This design was run with a modified .lib file in place of the original IHP SG13G2 PDK's. Gate delays, capacitances and power were changed (see the excerpt below), so these are not the results of the original IHP SG13G2. The PDK's .lef, .gds and wire RC files are unchanged.

===== config.mk =====
export PLATFORM = ihp-sg13g2
export DESIGN_NAME = ram_req_arbiter
export DESIGN_NICKNAME = d
export VERILOG_FILES = /design/src/rtl/ram_req_arbiter.sv
export SDC_FILE = /design/constraint.sdc
export NUM_CORES = 1
export LEC_CHECK = 0
export ABC_AREA = 1
export BUFFER_PORTS_ARGS = -buffer_cell sg13g2_buf_4
export CAP_MARGIN = 20
export CORE_MARGIN = 20
export CORE_UTILIZATION = 52
export DETAILED_ROUTE_END_ITERATION = 12
export LIB_FILES = /design/modified/sg13g2_stdcell_typ_1p20V_25C.lib
export PLACE_DENSITY = 0.86
export SLEW_MARGIN = 20
export SYNTH_ARGS = -nofsm -noshare
export SYNTH_HDL_FRONTEND = slang
export SYNTH_SLANG_ARGS = --single-unit

===== constraint.sdc =====
create_clock -name clk -period 1.1 [get_ports clk]
set_input_delay 0.11 -clock clk [delete_from_list [all_inputs] [get_ports clk]]
set_output_delay 0.11 -clock clk [all_outputs]
set_load 0.02 [all_outputs]

===== src/rtl/ram_req_arbiter.sv =====
// rtl/ram_req_arbiter.sv - round-robin arbiter for one RAM port with read routing and write hazard blocking (optional ECC status: ARB_ECC_EN)
module ram_req_arbiter #(
  parameter int NUM_REQ    = 2,
  parameter int DATA_WIDTH = 8,
  parameter int ADDR_WIDTH = 4,
  parameter int RD_LATENCY = 2,
  parameter int WR_LATENCY = 1
) (
  input  logic                             clk,
  input  logic                             rst,
  input  logic [NUM_REQ-1:0]               i_req,
  input  logic [NUM_REQ-1:0]               i_we,
  input  logic [NUM_REQ*ADDR_WIDTH-1:0]    i_addr,
  input  logic [NUM_REQ*DATA_WIDTH-1:0]    i_din,
  output logic [NUM_REQ-1:0]               o_gnt,
  output logic                             o_ram_en,
  output logic                             o_ram_we,
  output logic [ADDR_WIDTH-1:0]            o_ram_addr,
  output logic [DATA_WIDTH-1:0]            o_ram_din,
  input  logic [DATA_WIDTH-1:0]            i_ram_dout,
`ifdef ARB_ECC_EN
  input  logic [1:0]                       i_ram_error,
  output logic [1:0]                       o_rerror,
  output logic [7:0]                       o_err_cnt,
`endif
  output logic [NUM_REQ-1:0]               o_rvalid,
  output logic [DATA_WIDTH-1:0]            o_rdata
);

  localparam int IDW = (NUM_REQ > 1) ? $clog2(NUM_REQ) : 1;

  // round-robin pointer: first requester examined in the next search
  logic [IDW-1:0]                          r_ptr;

  // registered RAM command
  logic                                    r_ram_en;
  logic                                    r_ram_we;
  logic [ADDR_WIDTH-1:0]                   r_ram_addr;
  logic [DATA_WIDTH-1:0]                   r_ram_din;

  // read tag pipeline: stage RD_LATENCY lines up with i_ram_dout
  logic [RD_LATENCY:0]                     r_tg_vld;
  logic [RD_LATENCY:0][IDW-1:0]            r_tg_id;

  // write hazard pipeline: an entry lives from grant until WR_LATENCY cycles after issue
  logic [WR_LATENCY:0]                     r_hz_vld;
  logic [WR_LATENCY:0][ADDR_WIDTH-1:0]     r_hz_addr;

  // read return registers
  logic [NUM_REQ-1:0]                      r_rvalid;
  logic [DATA_WIDTH-1:0]                   r_rdata;

  logic [NUM_REQ-1:0]                      w_hazard;
  logic [NUM_REQ-1:0]                      w_elig;
  logic [NUM_REQ-1:0]                      w_gnt;
  logic                                    w_any;
  logic [IDW-1:0]                          w_gnt_id;
  logic [IDW:0]                            w_cand;
  logic                                    w_sel_we;
  logic [ADDR_WIDTH-1:0]                   w_sel_addr;
  logic [DATA_WIDTH-1:0]                   w_sel_din;
  logic [IDW-1:0]                          w_ptr_nxt;
  logic [NUM_REQ-1:0]                      w_ret_oh;

  // reads matching any live write address are held back; writes are never masked
  always_comb begin
    w_hazard = '0;
    for (int k = 0; k < NUM_REQ; k++) begin
      for (int s = 0; s <= WR_LATENCY; s++) begin
        if (!i_we[k] && r_hz_vld[s] &&
            (i_addr[k*ADDR_WIDTH +: ADDR_WIDTH] == r_hz_addr[s])) begin
          w_hazard[k] = 1'b1;
        end
      end
    end
  end

  // rotating priority search starting at the pointer; captures the winner's fields
  always_comb begin
    w_elig     = i_req & ~w_hazard;
    w_gnt      = '0;
    w_any      = 1'b0;
    w_gnt_id   = '0;
    w_cand     = '0;
    w_sel_we   = 1'b0;
    w_sel_addr = '0;
    w_sel_din  = '0;
    for (int j = 0; j < NUM_REQ; j++) begin
      w_cand = {1'b0, r_ptr} + (IDW+1)'(j);
      if (w_cand >= (IDW+1)'(NUM_REQ)) begin
        w_cand = w_cand - (IDW+1)'(NUM_REQ);
      end
      for (int k = 0; k < NUM_REQ; k++) begin
        if (!w_any && (w_cand == (IDW+1)'(k)) && w_elig[k]) begin
          w_any      = 1'b1;
          w_gnt[k]   = 1'b1;
          w_gnt_id   = IDW'(k);
          w_sel_we   = i_we[k];
          w_sel_addr = i_addr[k*ADDR_WIDTH +: ADDR_WIDTH];
          w_sel_din  = i_din[k*DATA_WIDTH +: DATA_WIDTH];
        end
      end
    end
    w_ptr_nxt = (w_gnt_id == IDW'(NUM_REQ - 1)) ? '0 : w_gnt_id + IDW'(1);
  end

  // one-hot decode of the requester owning the data now on i_ram_dout
  always_comb begin
    w_ret_oh = '0;
    for (int k = 0; k < NUM_REQ; k++) begin
      w_ret_oh[k] = r_tg_vld[RD_LATENCY] && (r_tg_id[RD_LATENCY] == IDW'(k));
    end
  end

  // pointer advance and command register; addr/din hold across idle cycles
  always_ff @(posedge clk or posedge rst) begin
    if (rst) begin
      r_ptr      <= '0;
      r_ram_en   <= 1'b0;
      r_ram_we   <= 1'b0;
      r_ram_addr <= '0;
      r_ram_din  <= '0;
    end else begin
      r_ram_en <= w_any;
      r_ram_we <= w_any & w_sel_we;
      if (w_any) begin
        r_ptr      <= w_ptr_nxt;
        r_ram_addr <= w_sel_addr;
        r_ram_din  <= w_sel_din;
      end
    end
  end

  // read tag and write hazard shift registers
  always_ff @(posedge clk or posedge rst) begin
    if (rst) begin
      r_tg_vld  <= '0;
      r_tg_id   <= '0;
      r_hz_vld  <= '0;
      r_hz_addr <= '0;
    end else begin
      r_tg_vld[0]  <= w_any & ~w_sel_we;
      r_tg_id[0]   <= w_gnt_id;
      r_hz_vld[0]  <= w_any & w_sel_we;
      r_hz_addr[0] <= w_sel_addr;
      for (int s = 1; s <= RD_LATENCY; s++) begin
        r_tg_vld[s] <= r_tg_vld[s-1];
        r_tg_id[s]  <= r_tg_id[s-1];
      end
      for (int s = 1; s <= WR_LATENCY; s++) begin
        r_hz_vld[s]  <= r_hz_vld[s-1];
        r_hz_addr[s] <= r_hz_addr[s-1];
      end
    end
  end

  // route returned data to its issuer; data holds between returns
  always_ff @(posedge clk or posedge rst) begin
    if (rst) begin
      r_rvalid <= '0;
      r_rdata  <= '0;
    end else begin
      r_rvalid <= w_ret_oh;
      if (r_tg_vld[RD_LATENCY]) begin
        r_rdata <= i_ram_dout;
      end
    end
  end

`ifdef ARB_ECC_EN
  logic [1:0] r_rerror;
  logic [7:0] r_err_cnt;

  // error status follows the data; counter saturates at 255
  always_ff @(posedge clk or posedge rst) begin
    if (rst) begin
      r_rerror  <= '0;
      r_err_cnt <= '0;
    end else if (r_tg_vld[RD_LATENCY]) begin
      r_rerror <= i_ram_error;
      if ((i_ram_error != 2'b00) && (r_err_cnt != 8'hFF)) begin
        r_err_cnt <= r_err_cnt + 8'd1;
      end
    end
  end

  assign o_rerror  = r_rerror;
  assign o_err_cnt = r_err_cnt;
`endif

  assign o_gnt      = w_gnt;
  assign o_ram_en   = r_ram_en;
  assign o_ram_we   = r_ram_we;
  assign o_ram_addr = r_ram_addr;
  assign o_ram_din  = r_ram_din;
  assign o_rvalid   = r_rvalid;
  assign o_rdata    = r_rdata;

endmodule


===== ihp-sg13g2_excerpts/config.mk =====
# From ihp-sg13g2/config.mk (excerpt)
# The design's config.mk overrides what is set with ?=.
export DONT_USE_CELLS += \
sg13g2_lgcp_1 \
sg13g2_sighold \
sg13g2_slgcp_1 \
sg13g2_dfrbp_2
export IO_PLACER_V ?= Metal2
export IO_PLACER_H ?= Metal3
export MIN_ROUTING_LAYER    ?= Metal2
export MAX_ROUTING_LAYER    ?= Metal5

===== ihp-sg13g2_excerpts/tech.lef =====
# From ihp-sg13g2/lef/sg13g2_tech.lef (excerpt)
LAYER Metal2
  TYPE ROUTING ;
  DIRECTION VERTICAL ;
  PITCH 0.48 ;
  WIDTH 0.20 ;
END Metal2
LAYER Metal3
  TYPE ROUTING ;
  DIRECTION HORIZONTAL ;
  PITCH 0.42 ;
  WIDTH 0.20 ;
END Metal3
LAYER Metal4
  TYPE ROUTING ;
  DIRECTION VERTICAL ;
  PITCH 0.48 ;
  WIDTH 0.20 ;
END Metal4
LAYER Metal5
  TYPE ROUTING ;
  DIRECTION HORIZONTAL ;
  PITCH 0.42 ;
  WIDTH 0.20 ;
END Metal5
# From ihp-sg13g2/lef/sg13g2_stdcell.lef (excerpt)
SITE CoreSite
  CLASS CORE ;
  SIZE 0.48 BY 3.78 ;
END CoreSite

===== ihp-sg13g2_excerpts/setRC.tcl =====
# From ihp-sg13g2/setRC.tcl (excerpt)
# kohm/um and pF/um, for estimates until the routed wires are extracted.
set_layer_rc -layer Metal2 -resistance 2.53519E-03 -capacitance 1.69121E-04
set_layer_rc -layer Metal3 -resistance 1.54329E-03 -capacitance 1.82832E-04
set_layer_rc -layer Metal4 -resistance 6.31424E-04 -capacitance 1.66454E-04
set_layer_rc -layer Metal5 -resistance 6.84051E-04 -capacitance 8.57431E-05
set_wire_rc -signal -resistance 2.07259E-03 -capacitance 1.73072E-04
set_wire_rc -clock -resistance 2.48603E-03 -capacitance 1.44812E-04

===== ihp-sg13g2_excerpts/modified/cells.lib =====
/* Modified .lib (not the original IHP SG13G2 values) */
/* Excerpt of the modified library that the flow read. It holds, for a selection of cell families,
   the type with the most total area after synthesis of the first run. It also covers part of the
   worst setup path after layout of the first run. Delay tables are given for some arcs of that
   path, cut to the rows and columns near its slews and loads. The other tables are samples, cut to
   their first index points. Everything else is left out. */
/* /design/modified/sg13g2_stdcell_typ_1p20V_25C.lib (modified) */
library (sg13g2_stdcell_typ_1p20V_25C) {
  delay_model : table_lookup;
  capacitive_load_unit (1,pf);
  leakage_power_unit : "1pW";
  time_unit : "1ns";
  voltage_unit : "1V";
  nom_voltage : 1.2;
  power_lut_template (POWER_7x7ds1) {
    variable_1 : input_transition_time;
    variable_2 : total_output_net_capacitance;
  }
  lu_table_template (TIMING_DELAY_7x7ds1) {
    variable_1 : input_net_transition;
    variable_2 : total_output_net_capacitance;
  }
  power_lut_template (passive_POWER_7x1ds1) {
    variable_1 : input_transition_time;
  }
  cell (sg13g2_a21oi_1) {
    area : 9.072;
    cell_leakage_power : 137.372;
    pin (Y) {
      direction : "output";
      function : "!((A1*A2)+B1)";
      timing () {
        related_pin : "A1";
        timing_sense : negative_unate;
        timing_type : combinational;
        cell_rise (TIMING_DELAY_7x7ds1) {
          index_1 ("0.0186, 0.0966");
          index_2 ("0.001, 0.0234, 0.039");
          values ( \
            "0.0534776, 0.203721, 0.306359", \
            "0.0828185, 0.240725, 0.343846" \
          );
        }
      }
    }
    pin (A1) {
      direction : "input";
      capacitance : 0.00358656;
    }
    pin (A2) {
      direction : "input";
      capacitance : 0.00362889;
    }
    pin (B1) {
      direction : "input";
      capacitance : 0.00342517;
    }
  }
  cell (sg13g2_buf_1) {
    area : 7.2576;
    cell_leakage_power : 88.2536;
    pin (X) {
      direction : "output";
      function : "A";
    }
    pin (A) {
      direction : "input";
      capacitance : 0.0028066;
    }
  }
  cell (sg13g2_buf_4) {
    area : 14.5152;
    pin (X) {
      direction : "output";
      function : "A";
      timing () {
        related_pin : "A";
        timing_sense : positive_unate;
        timing_type : combinational;
        cell_fall (TIMING_DELAY_7x7ds1) {
          index_1 ("0.0186, 0.0966");
          index_2 ("0.001, 0.0936");
          values ( \
            "0.051829, 0.105116", \
            "0.0828714, 0.136996" \
          );
        }
      }
    }
    pin (A) {
      direction : "input";
      capacitance : 0.00459067;
    }
  }
  cell (sg13g2_dfrbpq_1) {
    area : 48.9888;
    cell_leakage_power : 490.095;
    pin (Q) {
      direction : "output";
      function : "IQ";
      timing () {
        related_pin : "CLK";
        timing_sense : non_unate;
        timing_type : rising_edge;
        cell_rise (TIMING_DELAY_7x7ds1) {
          index_1 ("0.0186, 0.0966");
          index_2 ("0.0234, 0.039");
          values ( \
            "0.168383, 0.201303", \
            "0.197374, 0.230382" \
          );
        }
      }
    }
    pin (CLK) {
      direction : "input";
      capacitance : 0.00271429;
      internal_power () {
        rise_power (passive_POWER_7x1ds1) {
          index_1 ("0.0186, 0.0966");
          values ( \
            "0.0159074, 0.0153511" \
          );
        }
      }
    }
    pin (D) {
      direction : "input";
      capacitance : 0.00139123;
    }
    pin (RESET_B) {
      direction : "input";
      capacitance : 0.00498493;
    }
    ff (IQ,IQN) {
      clear : "RESET_B'";
      clocked_on : "CLK";
      next_state : "D";
    }
  }
  cell (sg13g2_inv_1) {
    area : 5.4432;
    cell_leakage_power : 60.4831;
    pin (Y) {
      direction : "output";
      function : "!(A)";
    }
    pin (A) {
      direction : "input";
      capacitance : 0.00352696;
    }
  }
  cell (sg13g2_inv_4) {
    area : 10.8864;
    pin (Y) {
      direction : "output";
      function : "!(A)";
      timing () {
        related_pin : "A";
        timing_sense : negative_unate;
        timing_type : combinational;
        cell_rise (TIMING_DELAY_7x7ds1) {
          index_1 ("0.0186, 0.0966, 0.174");
          index_2 ("0.001, 0.0936, 0.156");
          values ( \
            "0.0173784, 0.087786, 0.132929", \
            "0.0323086, 0.131897, 0.178786", \
            "0.0394897, 0.166754, 0.219279" \
          );
        }
      }
    }
    pin (A) {
      direction : "input";
      capacitance : 0.013802;
    }
  }
  cell (sg13g2_mux2_1) {
    area : 18.144;
    cell_leakage_power : 238.949;
    pin (X) {
      direction : "output";
      function : "(!S*A0)+(S*A1)";
      timing () {
        related_pin : "A0";
        timing_sense : positive_unate;
        timing_type : combinational;
        cell_rise (TIMING_DELAY_7x7ds1) {
          index_1 ("0.0186, 0.0966");
          index_2 ("0.001, 0.0234");
          values ( \
            "0.0474351, 0.0898365", \
            "0.068758, 0.111359" \
          );
        }
      }
      internal_power () {
        related_pin : "S";
        rise_power (POWER_7x7ds1) {
          index_1 ("0.0186, 0.0966");
          index_2 ("0.001, 0.0234");
          values ( \
            "0.00771525, 0.00803876", \
            "0.00763762, 0.00794472" \
          );
        }
      }
    }
    pin (A0) {
      direction : "input";
      capacitance : 0.00272494;
    }
    pin (A1) {
      direction : "input";
      capacitance : 0.00282692;
    }
    pin (S) {
      direction : "input";
      capacitance : 0.0049493;
    }
  }
  cell (sg13g2_nand2_1) {
    area : 7.2576;
    cell_leakage_power : 89.3702;
    pin (Y) {
      direction : "output";
      function : "!(A*B)";
      timing () {
        related_pin : "A";
        timing_sense : negative_unate;
        timing_type : combinational;
        cell_rise (TIMING_DELAY_7x7ds1) {
          index_1 ("0.0186, 0.0966, 0.174");
          index_2 ("0.001, 0.0234, 0.039");
          values ( \
            "0.0181744, 0.0694882, 0.104077", \
            "0.0349645, 0.10361, 0.139433", \
            "0.0433434, 0.130646, 0.170747" \
          );
        }
      }
    }
    pin (A) {
      direction : "input";
      capacitance : 0.00409802;
    }
    pin (B) {
      direction : "input";
      capacitance : 0.00422893;
    }
  }
  cell (sg13g2_nor2_1) {
    area : 7.2576;
    cell_leakage_power : 116.922;
    pin (Y) {
      direction : "output";
      function : "!(A+B)";
      timing () {
        related_pin : "A";
        timing_sense : negative_unate;
        timing_type : combinational;
        cell_rise (TIMING_DELAY_7x7ds1) {
          index_1 ("0.0186, 0.0966");
          index_2 ("0.001, 0.0234, 0.039");
          values ( \
            "0.0276856, 0.114125, 0.173379", \
            "0.043303, 0.134666, 0.19412" \
          );
        }
      }
      internal_power () {
        related_pin : "B";
        rise_power (POWER_7x7ds1) {
          index_1 ("0.0186, 0.0966, 0.174");
          index_2 ("0.001, 0.0234");
          values ( \
            "0.00294143, 0.0034916", \
            "0.00283158, 0.00315806", \
            "0.0030345, 0.00312893" \
          );
        }
      }
    }
    pin (A) {
      direction : "input";
      capacitance : 0.00340556;
    }
    pin (B) {
      direction : "input";
      capacitance : 0.00326935;
    }
  }
  cell (sg13g2_nor2_2) {
    area : 10.8864;
    pin (Y) {
      direction : "output";
      function : "!(A+B)";
      timing () {
        related_pin : "A";
        timing_sense : negative_unate;
        timing_type : combinational;
        cell_fall (TIMING_DELAY_7x7ds1) {
          index_1 ("0.0186, 0.0966, 0.174");
          index_2 ("0.001, 0.0234, 0.039");
          values ( \
            "0.0156056, 0.0335392, 0.0451379", \
            "0.0322673, 0.0606976, 0.0750354", \
            "0.0416387, 0.0790601, 0.0970748" \
          );
        }
      }
      timing () {
        related_pin : "B";
        timing_sense : negative_unate;
        timing_type : combinational;
        cell_rise (TIMING_DELAY_7x7ds1) {
          index_1 ("0.0186, 0.0966");
          index_2 ("0.001, 0.0234");
          values ( \
            "0.0205002, 0.0655494", \
            "0.034046, 0.0879397" \
          );
        }
        cell_fall (TIMING_DELAY_7x7ds1) {
          index_1 ("0.0186, 0.0966");
          index_2 ("0.001, 0.0234, 0.039");
          values ( \
            "0.0130397, 0.0314229, 0.0429362", \
            "0.025498, 0.0574529, 0.0722304" \
          );
        }
      }
    }
    pin (A) {
      direction : "input";
      capacitance : 0.00649972;
    }
    pin (B) {
      direction : "input";
      capacitance : 0.00627684;
    }
  }
  cell (sg13g2_xnor2_1) {
    area : 14.5152;
    cell_leakage_power : 225.93;
    pin (Y) {
      direction : "output";
      function : "!(A^B)";
      timing () {
        related_pin : "A";
        timing_sense : non_unate;
        timing_type : combinational;
        cell_rise (TIMING_DELAY_7x7ds1) {
          index_1 ("0.0186, 0.0966");
          index_2 ("0.001, 0.0234, 0.039");
          values ( \
            "0.0538521, 0.184551, 0.273584", \
            "0.0811184, 0.216397, 0.30579" \
          );
        }
      }
    }
    pin (A) {
      direction : "input";
      capacitance : 0.00719589;
    }
    pin (B) {
      direction : "input";
      capacitance : 0.00651304;
    }
  }
}

(results with the modified .lib)
Word-level counts from Yosys, hierarchy flattened
Cells that the tools add are included.
Storage, ports and cells
  register bits: 41
  bits of input ports: 38
  output and inout port bits: 26
Operators by class
  $add $sub $neg: 4
  $lt $le $gt $ge: 2
  eq/ne operators: 6
  mux-type cells: 28
  bitwise logic cells: 6
  reductions and logical operators: 24
Operators with widths (count)
  2-to-1 mux 8 bit: 4
  2-to-1 mux 1 bit: 18
  logical AND 1 bit: 17
  equality test 4 bit: 4
  2-to-1 mux 4 bit: 4
  logical NOT 1 bit: 5
  equality test 2 x 1 -> 1 bit (second input constant): 2
  logical NOT 2 bit: 2
  2-to-1 mux 2 bit: 2
  adder 1 x 1 -> 2 bit (second input constant): 1
  bitwise AND 1 bit: 2
  bitwise AND 2 bit: 1
  >= comparator 1 x 2 -> 1 bit (second input constant): 1
  >= comparator 2 bit (second input constant): 1
  NOT 1 bit: 2
  NOT 2 bit: 1
  subtractor 1 x 2 -> 2 bit (second input constant): 1
  subtractor 2 bit (second input constant): 1
  adder 1 bit (second input constant): 1

Depth between registers and ports, before layout
Gate-level depths: netlist of the first run.
  depth after elaboration: 23
  mapped depth: 13
  depth with buffers taken out: 13

Worst setup path after synthesis of the first run
OpenSTA, ideal clock, no wires.
  kind: flip-flop to flip-flop
  start point: reg r_hz_vld[0]
  end point: reg r_ram_din[0], in the netlist o_ram_din[0]
  setup time: 0.089 ns
  data arrival time: 0.749 ns
  slack: 0.261 ns
  cell stages (with the launch flop): 12
  path buffers: 0
  path through: dfrbpq_1 -> inv_1 -> nor2_1 -> nand2_1 -> nor3_2 -> nor2_2 -> nor2b_2 -> nor2_2 -> nor2_2 -> inv_8 -> nor2_2 -> nor3_2
Between the ends
  word-level cells in the longest chain between the ends: 20
  elaborated cells between the ends (all ways): 28
RTL lines
  from (decl): RTL line 46  | logic [WR_LATENCY:0] r_hz_vld;
  from (signal assigned): RTL line 144  | r_hz_vld[0] <= w_any & w_sel_we;
  from (signal, indexed assignment): RTL line 151  | r_hz_vld[s] <= r_hz_vld[s-1];
  logical AND 1 bit (2 in series): RTL line 70  | if (!i_we[k] && r_hz_vld[s] &&
  2-to-1 mux 1 bit (2 in series): RTL line 70
  NOT 2 bit *: RTL line 80  | w_elig = i_req & ~w_hazard;
  bitwise AND 2 bit *: RTL line 80
  logical AND 1 bit: RTL line 94  | if (!w_any && (w_cand == (IDW+1)'(k)) && w_elig[k]) begin
  2-to-1 mux 1 bit: RTL line 94
  logical NOT 1 bit: RTL line 94
  logical AND 1 bit (2 in series): RTL line 94
  2-to-1 mux 1 bit: RTL line 94
  logical NOT 1 bit: RTL line 94
  logical AND 1 bit (2 in series): RTL line 94
  2-to-1 mux 1 bit: RTL line 94
  logical NOT 1 bit: RTL line 94
  logical AND 1 bit (2 in series): RTL line 94
  2-to-1 mux 1 bit *: RTL line 94
  net w_any: RTL line 56  | logic w_any;
  to (signal assigned): RTL line 129  | r_ram_din <= w_sel_din;
  to (decl): RTL line 39  | logic [DATA_WIDTH-1:0] r_ram_din;
Mark *: on every way through the listed nets, which the timed path passes. The rest lies on a longest branch.
A chain may end at the register's enable or synchronous reset.

Final worst setup path of the first run
  start point: reg r_hz_addr[3] in the netlist's numbering
  end point: out o_gnt[1]
Between the ends
  word-level cells in the longest chain between the ends: 20
  elaborated cells between the ends (all ways): 25
RTL lines
  from (decl): RTL line 47  | logic [WR_LATENCY:0][ADDR_WIDTH-1:0] r_hz_addr;
  from (signal, indexed assignment): RTL line 152  | r_hz_addr[s] <= r_hz_addr[s-1];
  equality test 4 bit: RTL line 71  | (i_addr[k*ADDR_WIDTH +: ADDR_WIDTH] == r_hz_addr[s])) begin
  logical AND 1 bit: RTL line 70
  2-to-1 mux 1 bit (2 in series): RTL line 70
  NOT 2 bit *: RTL line 80
  bitwise AND 2 bit *: RTL line 80
  logical AND 1 bit: RTL line 94
  2-to-1 mux 1 bit: RTL line 94
  logical NOT 1 bit: RTL line 94
  logical AND 1 bit (2 in series): RTL line 94
  2-to-1 mux 1 bit: RTL line 94
  logical NOT 1 bit: RTL line 94
  logical AND 1 bit (2 in series): RTL line 94
  2-to-1 mux 1 bit: RTL line 94
  logical NOT 1 bit: RTL line 94
  logical AND 1 bit (2 in series): RTL line 94
  2-to-1 mux 1 bit *: RTL line 94
  to (decl): RTL line 15  | output logic [NUM_REQ-1:0] o_gnt,
Mark *: on every way between the ends. The rest lies on a longest branch, timed or not.

Use of the excerpt's cells after synthesis of the first run
Cells by type
  dfrbpq_1: count 40, total area 1959.6 um^2
  nor2_1: count 33, total area 239.5 um^2
  nor2_2: count 22, total area 239.5 um^2
  mux2_1: count 8, total area 145.2 um^2
  nand2_1: count 18, total area 130.6 um^2
  inv_1: count 18, total area 98.0 um^2
  inv_4: count 6, total area 65.3 um^2
  xnor2_1: count 2, total area 29.0 um^2
  buf_1: count 2, total area 14.5 um^2
  buf_4: count 1, total area 14.5 um^2
  a21oi_1: count 1, total area 9.1 um^2
  other types (10): count 62, total area 689.5 um^2
  all cells: count 213, total area 3634.2 um^2

Worst setup path after layout of the first run, arc by arc
Extracted parasitics: loads include the wires, and delays are computed at the effective capacitance, not at the whole load.
Start of the path
  kind: flip-flop to output port
  clock arrival at the launching flip-flop: 0.1835 ns
Arcs
  dfrbpq_1: pins CLK -> Q, edge in and out rise -> rise, input wire delay 0.0000 ns, input slew 0.0311 ns, output load 0.0289 pF, arc delay 0.1842 ns
  nor2b_1: pins B_N -> Y, edge in and out rise -> rise, input wire delay 0.0006 ns, input slew 0.0933 ns, output load 0.0041 pF, arc delay 0.0807 ns
  nor2_1: pins B -> Y, edge in and out rise -> fall, input wire delay 0.0000 ns, input slew 0.0362 ns, output load 0.0042 pF, arc delay 0.0231 ns
  nor2_1: pins A -> Y, edge in and out fall -> rise, input wire delay 0.0000 ns, input slew 0.0176 ns, output load 0.0064 pF, arc delay 0.0483 ns
  nor2b_1: pins B_N -> Y, edge in and out rise -> rise, input wire delay 0.0001 ns, input slew 0.0451 ns, output load 0.0078 pF, arc delay 0.0812 ns
  nor2_2: pins B -> Y, edge in and out rise -> fall, input wire delay 0.0001 ns, input slew 0.0539 ns, output load 0.0135 pF, arc delay 0.0322 ns
  nor2_2: pins B -> Y, edge in and out fall -> rise, input wire delay 0.0003 ns, input slew 0.0256 ns, output load 0.0151 pF, arc delay 0.0505 ns
  nor2_2: pins B -> Y, edge in and out rise -> fall, input wire delay 0.0001 ns, input slew 0.0514 ns, output load 0.0226 pF, arc delay 0.0414 ns
  inv_4: pins A -> Y, edge in and out fall -> rise, input wire delay 0.0001 ns, input slew 0.0350 ns, output load 0.0452 pF, arc delay 0.0569 ns
  nor2_2: pins A -> Y, edge in and out rise -> fall, input wire delay 0.0002 ns, input slew 0.0567 ns, output load 0.0135 pF, arc delay 0.0366 ns
  buf_4: pins A -> X, edge in and out fall -> fall, input wire delay 0.0001 ns, input slew 0.0332 ns, output load 0.0254 pF, arc delay 0.0716 ns
End of the path
  data arrival time: 0.8921 ns
  required time: 0.9900 ns
  slack: 0.0979 ns

(results with the modified .lib)
==> impl_metrics.csv, run 1 <==
group,metric,value,unit
routing,via_per_inst,5.176,
yosys,postSynthAreaPerCell,17.06,um2
routing,drt_iter0_drc,77,
yosys,synth_comb_area_leader,"simple AND/OR/NAND/NOR gates",
routing,drt-wirelength-per-cell,22.59,um
yosys,yosys_warnings,1,
die,taps,0,
cts,numCtsBuffers,9,
min_path,min_path_type,"in2reg",
yosys,synth-seq-cells,40,
timing,slew-limit-headroom,92.33,%
yosys,synth-compound-area-share,0.2496,%
worst_setup_path,crit_type,"reg2out",
yosys,synthesis.area,0.003634,mm2
grt,gr-total-overflow,0,
timing,final.setup.tns,0,ns
yosys,netlist.area_leader.share,53.92,%
yosys,synth_nets,251,
worst_setup_path,worstSetupStartpointType,"register",
timing,clock_skew,0.002457,ns
timing,rsz0062_at_grt,"false",
die,rows,21,
die,die_y,123.6,um
finish,nets,336,
timing,finalSetupViolations,0,
placement,dp_hpwl,5570,um
grt,grt_pass1_vias,1670,
timing,min_period,1.002,ns
cts,h-tree-depth,3,
timing,fmax,0.9979,GHz
timing,drv_slew,0,
yosys,netlist-cell-type-count,21,
cts,clk_latency,0.19,ns
die,die_w,123.6,um
yosys,synth_cells,213,
cts,postCtsSetupBuffers,0,
routing,vias,1532,
die,core_area,0.006592,mm2
worst_setup_path,worstPathArrival,0.89,ns
power,leakage,0.1723,uW
finish,antennaDiodeCount,0,
yosys,yosysSeqAreaShare,53.92,%
yosys,synth_xor_area_share,1.198,%
finish,synthToLayoutAreaGrowth,30.90,%
yosys,synth_area_leader_cell,"dfrbpq_1",
worst_setup_path,end_kind,"output port",
job,drv_cap,0,
worst_setup_path,worst-path-max-fanout,8,
grt,grt_pass1_wl,10740,um
placement,port_buffers,63,
routing,ant_nets,0,
die,die-area,0.01528,mm2
cts,cts_buffer_depth,2,
run_status,status,"finished clean",
yosys,synth_simple_gate_area_share,34.00,%
power,power_density,933.3,mW/mm2
routing,drc,0,
die,ios,64,
cts,path_clk_slew,0.03,ns
yosys,synth.top_cells.by_area,"dfrbpq_1, nor2_1, nor2_2",
worst_setup_path,cp.required,0.99,ns
die,start_util,55.13,%
finish,fill_cells,313,
worst_setup_path,timing.rr.start,"r_hz_addr[3]",
finish,drive_gt1_share,42.57,%
min_path,worstHoldStart,"i_ram_dout[3]",
timing,tightestPinTransition,0.1923,ns
grt,grt_max_degree,9,
routing,drt-total-wl,6687,um
power,ir_worst_vdd,0.004320,V
timing,drv_fanout,0,
routing,drt_pass1_iterations,4,
cts,numClockSinks,40,
grt,grt_use_total,6.440,%
cts,cts_root_buffer,"buf_4",
finish,final_area,0.004757,mm2
cts,cts_tree,"built",
placement,placed_cell_area,0.004619,mm2
timing,post-route-period-util,91.10,%
yosys,muxShareOfSynthArea,3.994,%
timing,hold_viol_final,0,
worst_setup_path,crit_start,"r_hz_addr[3]",
placement,gp_congestion,0.5453,
grt,antenna_found_initial,0,
-- layout by cell type, fill, tap and decap left out, types with 8 or more instances in the layout --
cell type and count:
nor2_2 23, nor3_2 14, nor3_1 18, nor2_1 32, nor2b_1 9, mux2_1 8, buf_1 15, dfrbpq_1 38
nand2_1 18, buf_4 72, inv_1 18, nand2b_1 10
-- worst paths after layout --
kind,slack [ns],endpoint,cells after the start
setup / recovery,0.1,o_gnt[1],10
hold / removal,0.06,o_rdata[3],2
setup reg to reg,0.14,o_ram_addr[0],11
hold reg to reg,0.15,r_tg_id[2],0
max in group asynchronous,0.61,r_hz_addr[7],4
min in group asynchronous,0.10,o_rdata[7],2
-- state kept, by name, summed over array words and instances (netlist names) --
signal and cells:
r_ptr 1, o_ram_addr 4, r_hz_addr 8, r_tg_vld 3
o_ram_din 8, r_hz_vld 2, o_rdata 8, o_rvalid 2
o_ram_en 1, r_tg_id 3
-- cells in the mapped netlist, drive strengths merged --
cell and instances:
xor2 1, nor2b 13, nor3 32, buf 4, mux2 8, a21oi 1, dfrbpq 40, xnor2 2
nand2b 10, nor2 55, nand2 19, inv 28
-- final cells by class --
class                   count  area (um2)  share of cell area, %
flip-flops and latches     40        1963                  41.27
repair buffers             78        1023                  21.51
clock buffers               9       130.6                  2.746
multi-input cells         141        1437                  30.21
inverters                  28       203.2                  4.272
-- where the power goes --
part	internal (uW)	switching, uW	total (uW)
Combinational	339	328	666
Sequential	3140	86.2	3220
Clock	246	306	552
-- layer usage --
layer	track usage (%)	routed length (um)
Metal5	0	0
Metal2	16.92	3688
Metal4	0	110
Metal3	9.734	2887
-- kinds of logic after synthesis --
logic type,after synthesis
buffers and inverters,32
AOI/OAI and AO/OA,1
xor gates and xnor gates,3
and+or+nand+nor,129
muxes,8
DFF,40
-- what timing repair did --
item                       in CTS  in global routing
setup endpoints to repair       0                  1
resized for setup               0                  3
hold endpoints to repair        0                  0
hold buffers                    0                  0
-- stage by stage --
| stage | hold WS [ns] | cells | setup WS (ns) | utilization [%] | total power [uW] |
|---|---|---|---|---|---|
| after floorplan | 0.1385 | 213 | 0.1517 | - | 3625 |
| after global placement | 0.1391 | 287 | 0.1426 | 70.08 | 3901 |
| after detailed placement | 0.1407 | 287 | 0.1235 | 70.08 | 3917 |
| after CTS | 0.04800 | 296 | 0.04455 | 72.06 | 4465 |
| after global routing | 0.03697 | 296 | 0.01532 | 72.17 | 4581 |
| final | 0.05508 | 296 | 0.09793 | 72.17 | 4440 |
-- worst max-delay path, cell delays in order (launching register included) --
cell      delay (ns)
dfrbpq_1        0.18
nor2b_1         0.08
nor2_1          0.02
nor2_1          0.05
nor2b_1         0.08
nor2_2          0.03
nor2_2          0.05
nor2_2          0.04
inv_4           0.06
nor2_2          0.04
buf_4           0.07
Power figures use the tool's default switching activity.
==> inputs of run 2 (changes only) <==
--- a/config.mk
+++ b/config.mk
@@ -9,11 +9,12 @@
 export BUFFER_PORTS_ARGS = -buffer_cell sg13g2_buf_4
 export CAP_MARGIN = 20
 export CORE_MARGIN = 20
-export CORE_UTILIZATION = 52
+export CORE_UTILIZATION = 47
 export DETAILED_ROUTE_END_ITERATION = 12
 export LIB_FILES = /design/modified/sg13g2_stdcell_typ_1p20V_25C.lib
-export PLACE_DENSITY = 0.86
+export PLACE_DENSITY = 0.82
 export SLEW_MARGIN = 20
 export SYNTH_ARGS = -nofsm -noshare
 export SYNTH_HDL_FRONTEND = slang
 export SYNTH_SLANG_ARGS = --single-unit
+export TNS_END_PERCENT = 5
==> constraint.sdc (replaced) <==
create_clock -name clk -period 0.8 [get_ports clk]
set_input_delay 0.08 -clock clk [delete_from_list [all_inputs] [get_ports clk]]
set_output_delay 0.08 -clock clk [all_outputs]
set_load 0.02 [all_outputs]
(results with the modified .lib)
==> impl_metrics.csv, run 2 (synthesis results as in run 1) <==
group,metric,value,unit
run_status,status,"finished, violations left",
run_status,violations,"negative setup slack",
timing,tightestPinTransition,0.1870,ns
power,swShare,16.80,%
cts,cts_root_buffer,"buf_4",
worst_setup_path,crit_start,"r_hz_addr[7]",
worst_setup_path,timing.rr.start,"r_hz_addr[7]",
timing,rsz0062_at_grt,"true",
routing,drt_pass1_iterations,4,
power,power.switching,1057,uW
routing,drt-wirelength-per-cell,22.46,um
cts,h-tree-depth,3,
power,pwr-share-clk,12.2,%
timing,fmax,1.021,GHz
cts,cts_tree,"built",
worst_setup_path,cp_slowest_cell,"dfrbpq_2",
die,die_w,127.9,um
worst_setup_path,end_kind,"output port",
power,share_comb_of_total_power,16.9,%
timing,hold_viol_final,0,
timing,final.setup.tns,-2.338,ns
placement,gp_congestion,0.5322,
timing,drv_fanout,0,
cts,numCtsBuffers,9,
worst_setup_path,critPathTopFamily,"simple AND/OR/NAND/NOR gates",
worst_setup_path,cp.required,0.72,ns
worst_setup_path,worstPathArrival,0.90,ns
power,p_int,5233,uW
die,rows,22,
power,ir_worst_vdd,0.007242,V
die,die-area,0.01637,mm2
routing,via_per_inst,4.820,
die,start_util,50.02,%
worst_setup_path,worst-path-max-fanout,3,
cts,cts_buffer_depth,2,
routing,drc,0,
routing,drt_iter0_drc,73,
finish,fill_cells,345,
min_path,worstHoldStart,"i_ram_dout[2]",
grt,grt_use_total,6.622,%
finish,antennaDiodeCount,0,
finish,synthToLayoutAreaGrowth,44.13,%
cts,clk_latency,0.19,ns
worst_setup_path,crit_type,"reg2out",
grt,grt_max_degree,9,
timing,slew-limit-headroom,92.54,%
timing,worst_slack,-0.1799,ns
finish,nets,363,
cts,path_clk_slew,0.03,ns
timing,clock_skew,0.002600,ns
routing,vias,1557,
routing,ant_nets,0,
power,sequentialPowerShare,70.9,%
worst_setup_path,r2r_slack,-0.15,ns
finish,drive_gt1_share,51.70,%
worst_setup_path,crit_chain,"inv_4 > nor2_2 > nor3_2 > nand2_1 > nor2b_2 > nor2_2 > nor2b_2 > nor3_2 > buf_2 > nor2_2 > buf_8 > buf_8",
grt,gr-total-overflow,0,
worst_setup_path,crit_buf_inv,4,
die,taps,0,
worst_setup_path,worst_path_most_repeated_cell,"nor2_2",
finish,final_common_cell,"buf_4",
timing,min_period,0.9799,ns
power,power_density,1201,mW/mm2
grt,antenna_found_initial,0,
die,core_area,0.007265,mm2
min_path,min_path_type,"in2reg",
cts,numClockSinks,40,
power,leakage,0.1962,uW
routing,drt-total-wl,7255,um
placement,port_buffers,63,
worst_setup_path,worstSetupStartpointType,"register",
die,die_y,127.9,um
timing,post-route-period-util,122.5,%
worst_setup_path,cp_slowest_stage_delay,0.16,ns
timing,finalSetupViolations,22,
placement,dp_hpwl,6017,um
grt,grt_pass1_vias,1769,
finish,final_cell_mix,"buf_4, dfrbpq_1, nor2_1",
grt,grt_pass1_wl,11750,um
timing,drv_slew,0,
die,ios,64,
power,power,6290,uW
job,drv_cap,0,
## run 2: per-stage QoR
| stage | cell area [um2] | worst slack, ns | hold slack (ns) | cells | util, % |
|---|---|---|---|---|---|
| after floorplan | 3636 | -0.03859 | 0.1385 | 213 | - |
| final | 5238 | -0.1799 | 0.02549 | 323 | 72.10 |
| after global routing | 5238 | -0.2498 | 0.008844 | 323 | 72.10 |
| after CTS | 5108 | -0.2179 | 0.01742 | 320 | 70.30 |
| after global placement | 4859 | -0.05039 | 0.1390 | 305 | 66.88 |
| after detailed placement | 4859 | -0.07366 | 0.1399 | 305 | 66.88 |
## run 2: path summary, 6_finish.rpt
kind                           endpoint  cells past startpoint
max in group asynchronous   o_rvalid[1]                      4
hold reg to reg             r_tg_vld[1]                      0
setup / recovery               o_gnt[1]                     12
hold / removal               o_rdata[2]                      2
setup reg to reg           o_ram_din[1]                     14
min in group asynchronous    r_tg_id[0]                      2
## run 2: worst register-to-register path, stage by stage, from the launching register on
cell and delay [ns]:
dfrbpq_2 0.16, inv_4 0.03, nor2_2 0.02, nor3_2 0.05, nand2_1 0.05, nor2b_2 0.04
nor2_2 0.03, nor2b_2 0.05, nor3_2 0.03, buf_2 0.07, buf_1 0.05, buf_1 0.07
buf_4 0.08, nor3_1 0.09, nor3_2 0.04
## run 2: timing repair
action | in CTS | in global routing
pin swaps | 8 | 8
setup buffers | 6 | 4
endpoints found under the setup margin | 22 | 23
hold buffers | 0 | 0
gates resized for setup | 16 | 24
## run 2: layout make-up
type	count	area [um2]	area share, %
clock buffer	9	130.6	2.494
inverter	28	214.1	4.087
multi-input combinational	141	1502	28.68
sequential	40	1974	37.69
timing repair buffer	105	1417	27.05
## run 2: power by group through the flow
stage          Combinational, uW  Sequential [uW]  Clock [uW]
2_1_floorplan                454             4530           0
3_3_place_gp                 970             4460           0
3_5_place_dp                 989             4470           0
4_1_cts                     1020             4460         787
5_1_grt                     1150             4480         857
6_report                    1060             4460         767
## run 2: routing by layer
layer / vias up / track usage, % / part of all wire (%) / wire, um
Metal2: 633 / 17.78 / 59 / 4245
Metal5: - / 0 / 0 / 0
Metal4: 0 / 0.1168 / 0.95 / 69
Metal3: 10 / 9.628 / 41 / 2940
Metal1: 914 / - / - / -
==> inputs of run 3 (changes only) <==
--- a/config.mk
+++ b/config.mk
@@ -8,11 +8,13 @@
 export ABC_AREA = 1
 export BUFFER_PORTS_ARGS = -buffer_cell sg13g2_buf_4
 export CAP_MARGIN = 20
+export CELL_PAD_IN_SITES_DETAIL_PLACEMENT = 2
+export CELL_PAD_IN_SITES_GLOBAL_PLACEMENT = 2
 export CORE_MARGIN = 20
-export CORE_UTILIZATION = 47
+export CORE_UTILIZATION = 30
 export DETAILED_ROUTE_END_ITERATION = 12
 export LIB_FILES = /design/modified/sg13g2_stdcell_typ_1p20V_25C.lib
-export PLACE_DENSITY = 0.82
+export PLACE_DENSITY = 0.81
 export SLEW_MARGIN = 20
 export SYNTH_ARGS = -nofsm -noshare
 export SYNTH_HDL_FRONTEND = slang
(results with the modified .lib)
==> impl_metrics.csv, run 3 (synthesis results as in run 1) <==
group,metric,value,unit
run_status,status,"finished, violations left",
run_status,violations,"negative setup slack",
worst_setup_path,cp.required,0.90,ns
timing,tightestPinTransition,0.1815,ns
grt,grt_pass1_wl,13850,um
die,ios,64,
finish,drive_gt1_share,50.94,%
finish,synthToLayoutAreaGrowth,43.53,%
routing,drt-total-wl,9085,um
routing,via_per_inst,5.278,
cts,cts_root_buffer,"buf_4",
worst_setup_path,crit_buf_inv,5,
routing,drt_iter0_drc,43,
die,core_area,0.01158,mm2
placement,dp_hpwl,7321,um
worst_setup_path,crit_chain,"nor2_2 > inv_2 > nand2_2 > nand2_2 > nor3_2 > nor2_2 > nor2b_2 > buf_2 > nor2_2 > buf_1 > nor2_2 > inv_8 > buf_8 > nor2_2 > nor3_2",
die,die_w,150.1,um
cts,cts_buffer_depth,2,
grt,grt_max_degree,9,
timing,min_period,1.012,ns
die,start_util,31.38,%
routing,ant_nets,0,
finish,final_area,0.005216,mm2
worst_setup_path,worstSetupStartpointType,"register",
die,die-area,0.02252,mm2
die,rows,28,
cts,numClockSinks,40,
grt,antenna_found_initial,0,
cts,cts_tree,"built",
placement,port_buffers,63,
routing,drc,0,
timing,drv_slew,0,
worst_setup_path,end_kind,"register",
routing,drt-wirelength-per-cell,28.39,um
worst_setup_path,worst_path_most_repeated_cell,"nor2_2",
power,sequentialPowerShare,70.3,%
timing,finalSetupViolations,22,
cts,clk_latency,0.19,ns
cts,numCtsBuffers,9,
worst_setup_path,cp_slowest_stage_delay,0.16,ns
cts,h-tree-depth,3,
worst_setup_path,worstPathArrival,1.11,ns
placement,gp_congestion,0.5361,
cts,path_clk_slew,0.04,ns
placement,pre_cts_ws,-0.1405,ns
power,leakage,0.5405,uW
routing,vias,1689,
power,power_density,1213,mW/mm2
min_path,min_path_type,"in2reg",
power,p_int,5216,uW
finish,final_cell_mix,"buf_4, dfrbpq_1, nor2_1",
routing,drt_pass1_iterations,4,
power,power.switching,1111,uW
timing,fmax,0.9880,GHz
die,taps,0,
finish,antennaDiodeCount,0,
timing,holdWs,0.02581,ns
timing,post-route-period-util,126.5,%
job,drv_cap,0,
power,swShare,17.56,%
timing,worst_slack,-0.2121,ns
finish,nets,360,
power,ir_worst_vdd,0.01049,V
placement,placed_cell_area,0.004846,mm2
grt,grt_pass1_vias,1945,
timing,slew-limit-headroom,92.76,%
timing,rsz0062_at_grt,"true",
worst_setup_path,crit_type,"reg2reg",
power,share_comb_of_total_power,17.1,%
timing,clock_skew,0.003959,ns
finish,final_common_cell,"buf_4",
grt,grt_use_total,5.751,%
timing,hold_viol_final,0,
worst_setup_path,worst-path-max-fanout,5,
worst_setup_path,critPathTopFamily,"simple AND/OR/NAND/NOR gates",
grt,gr-total-overflow,0,
cts,cts_hold_buf,0,
die,die_y,150.1,um
power,pwr-share-clk,12.5,%
worst_setup_path,cp_slowest_cell,"dfrbpq_2",
timing,drv_fanout,0,
==> run 3: changes by cell type in the layout (fill, tap and decap cells not counted), sizes merged <==
cell  previous run  this run
buf            114       111
==> run 3: cell type report <==
| class | instances | area [um2] |
|---|---|---|
| Clock buffer | 9 | 130.6 |
| Fill cell | 750 | 6367 |
| Inverter | 28 | 206.8 |
| Multi-Input combinational cell | 141 | 1504 |
| Sequential cell | 40 | 1972 |
| Timing Repair Buffer | 102 | 1403 |
==> run 3: path summary, 6_finish.rpt <==
kind / startpoint / to / slack [ns] / depth (start not counted)
max in group asynchronous: rst / r_hz_addr[5] / 0.45 / 3
setup / recovery: r_hz_addr[3] / o_ram_din[2] / -0.21 / 15
hold / removal: i_ram_dout[2] / o_rdata[2] / 0.03 / 2
min in group asynchronous: rst / o_rdata[7] / 0.14 / 2
hold reg to reg: r_tg_vld[0] / r_tg_vld[1] / 0.14 / 0
setup reg to reg: r_hz_addr[3] / o_ram_din[2] / -0.21 / 15
==> run 3: power groups by stage <==
| stage | Combinational (uW) | Clock [uW] | Sequential [uW] |
|---|---|---|---|
| after floorplan | 454 | 0 | 4530 |
| after global placement | 989 | 0 | 4450 |
| after detailed placement | 1020 | 0 | 4470 |
| after CTS | 1070 | 818 | 4450 |
| after global routing | 1170 | 884 | 4470 |
| final | 1080 | 794 | 4450 |
==> run 3: what timing repair did <==
item | 4_1_cts | 5_1_grt
setup buffers | 7 | 3
cloned | 0 | 0
gates resized for setup | 21 | 12
pin swaps | 8 | 5
endpoints found under the setup margin | 23 | 23
==> run 3: per-stage QoR <==
stage          TNS [ns]  power (uW)  utilization, %  cells
5_1_grt          -5.149        6520           45.03    320
3_5_place_dp     -2.136        5485           41.84    301
3_3_place_gp     -1.377        5442           41.84    301
4_1_cts          -3.148        6337           44.33    317
2_1_floorplan   -0.3310        4981               -    213
6_report         -3.693        6328           45.03    320
==> run 3: per-layer routing <==
layer / track usage [%] / wire length (um)
Metal4: 0 / 44
Metal5: 0 / 0
Metal2: 16.36 / 5550
Metal3: 7.719 / 3490
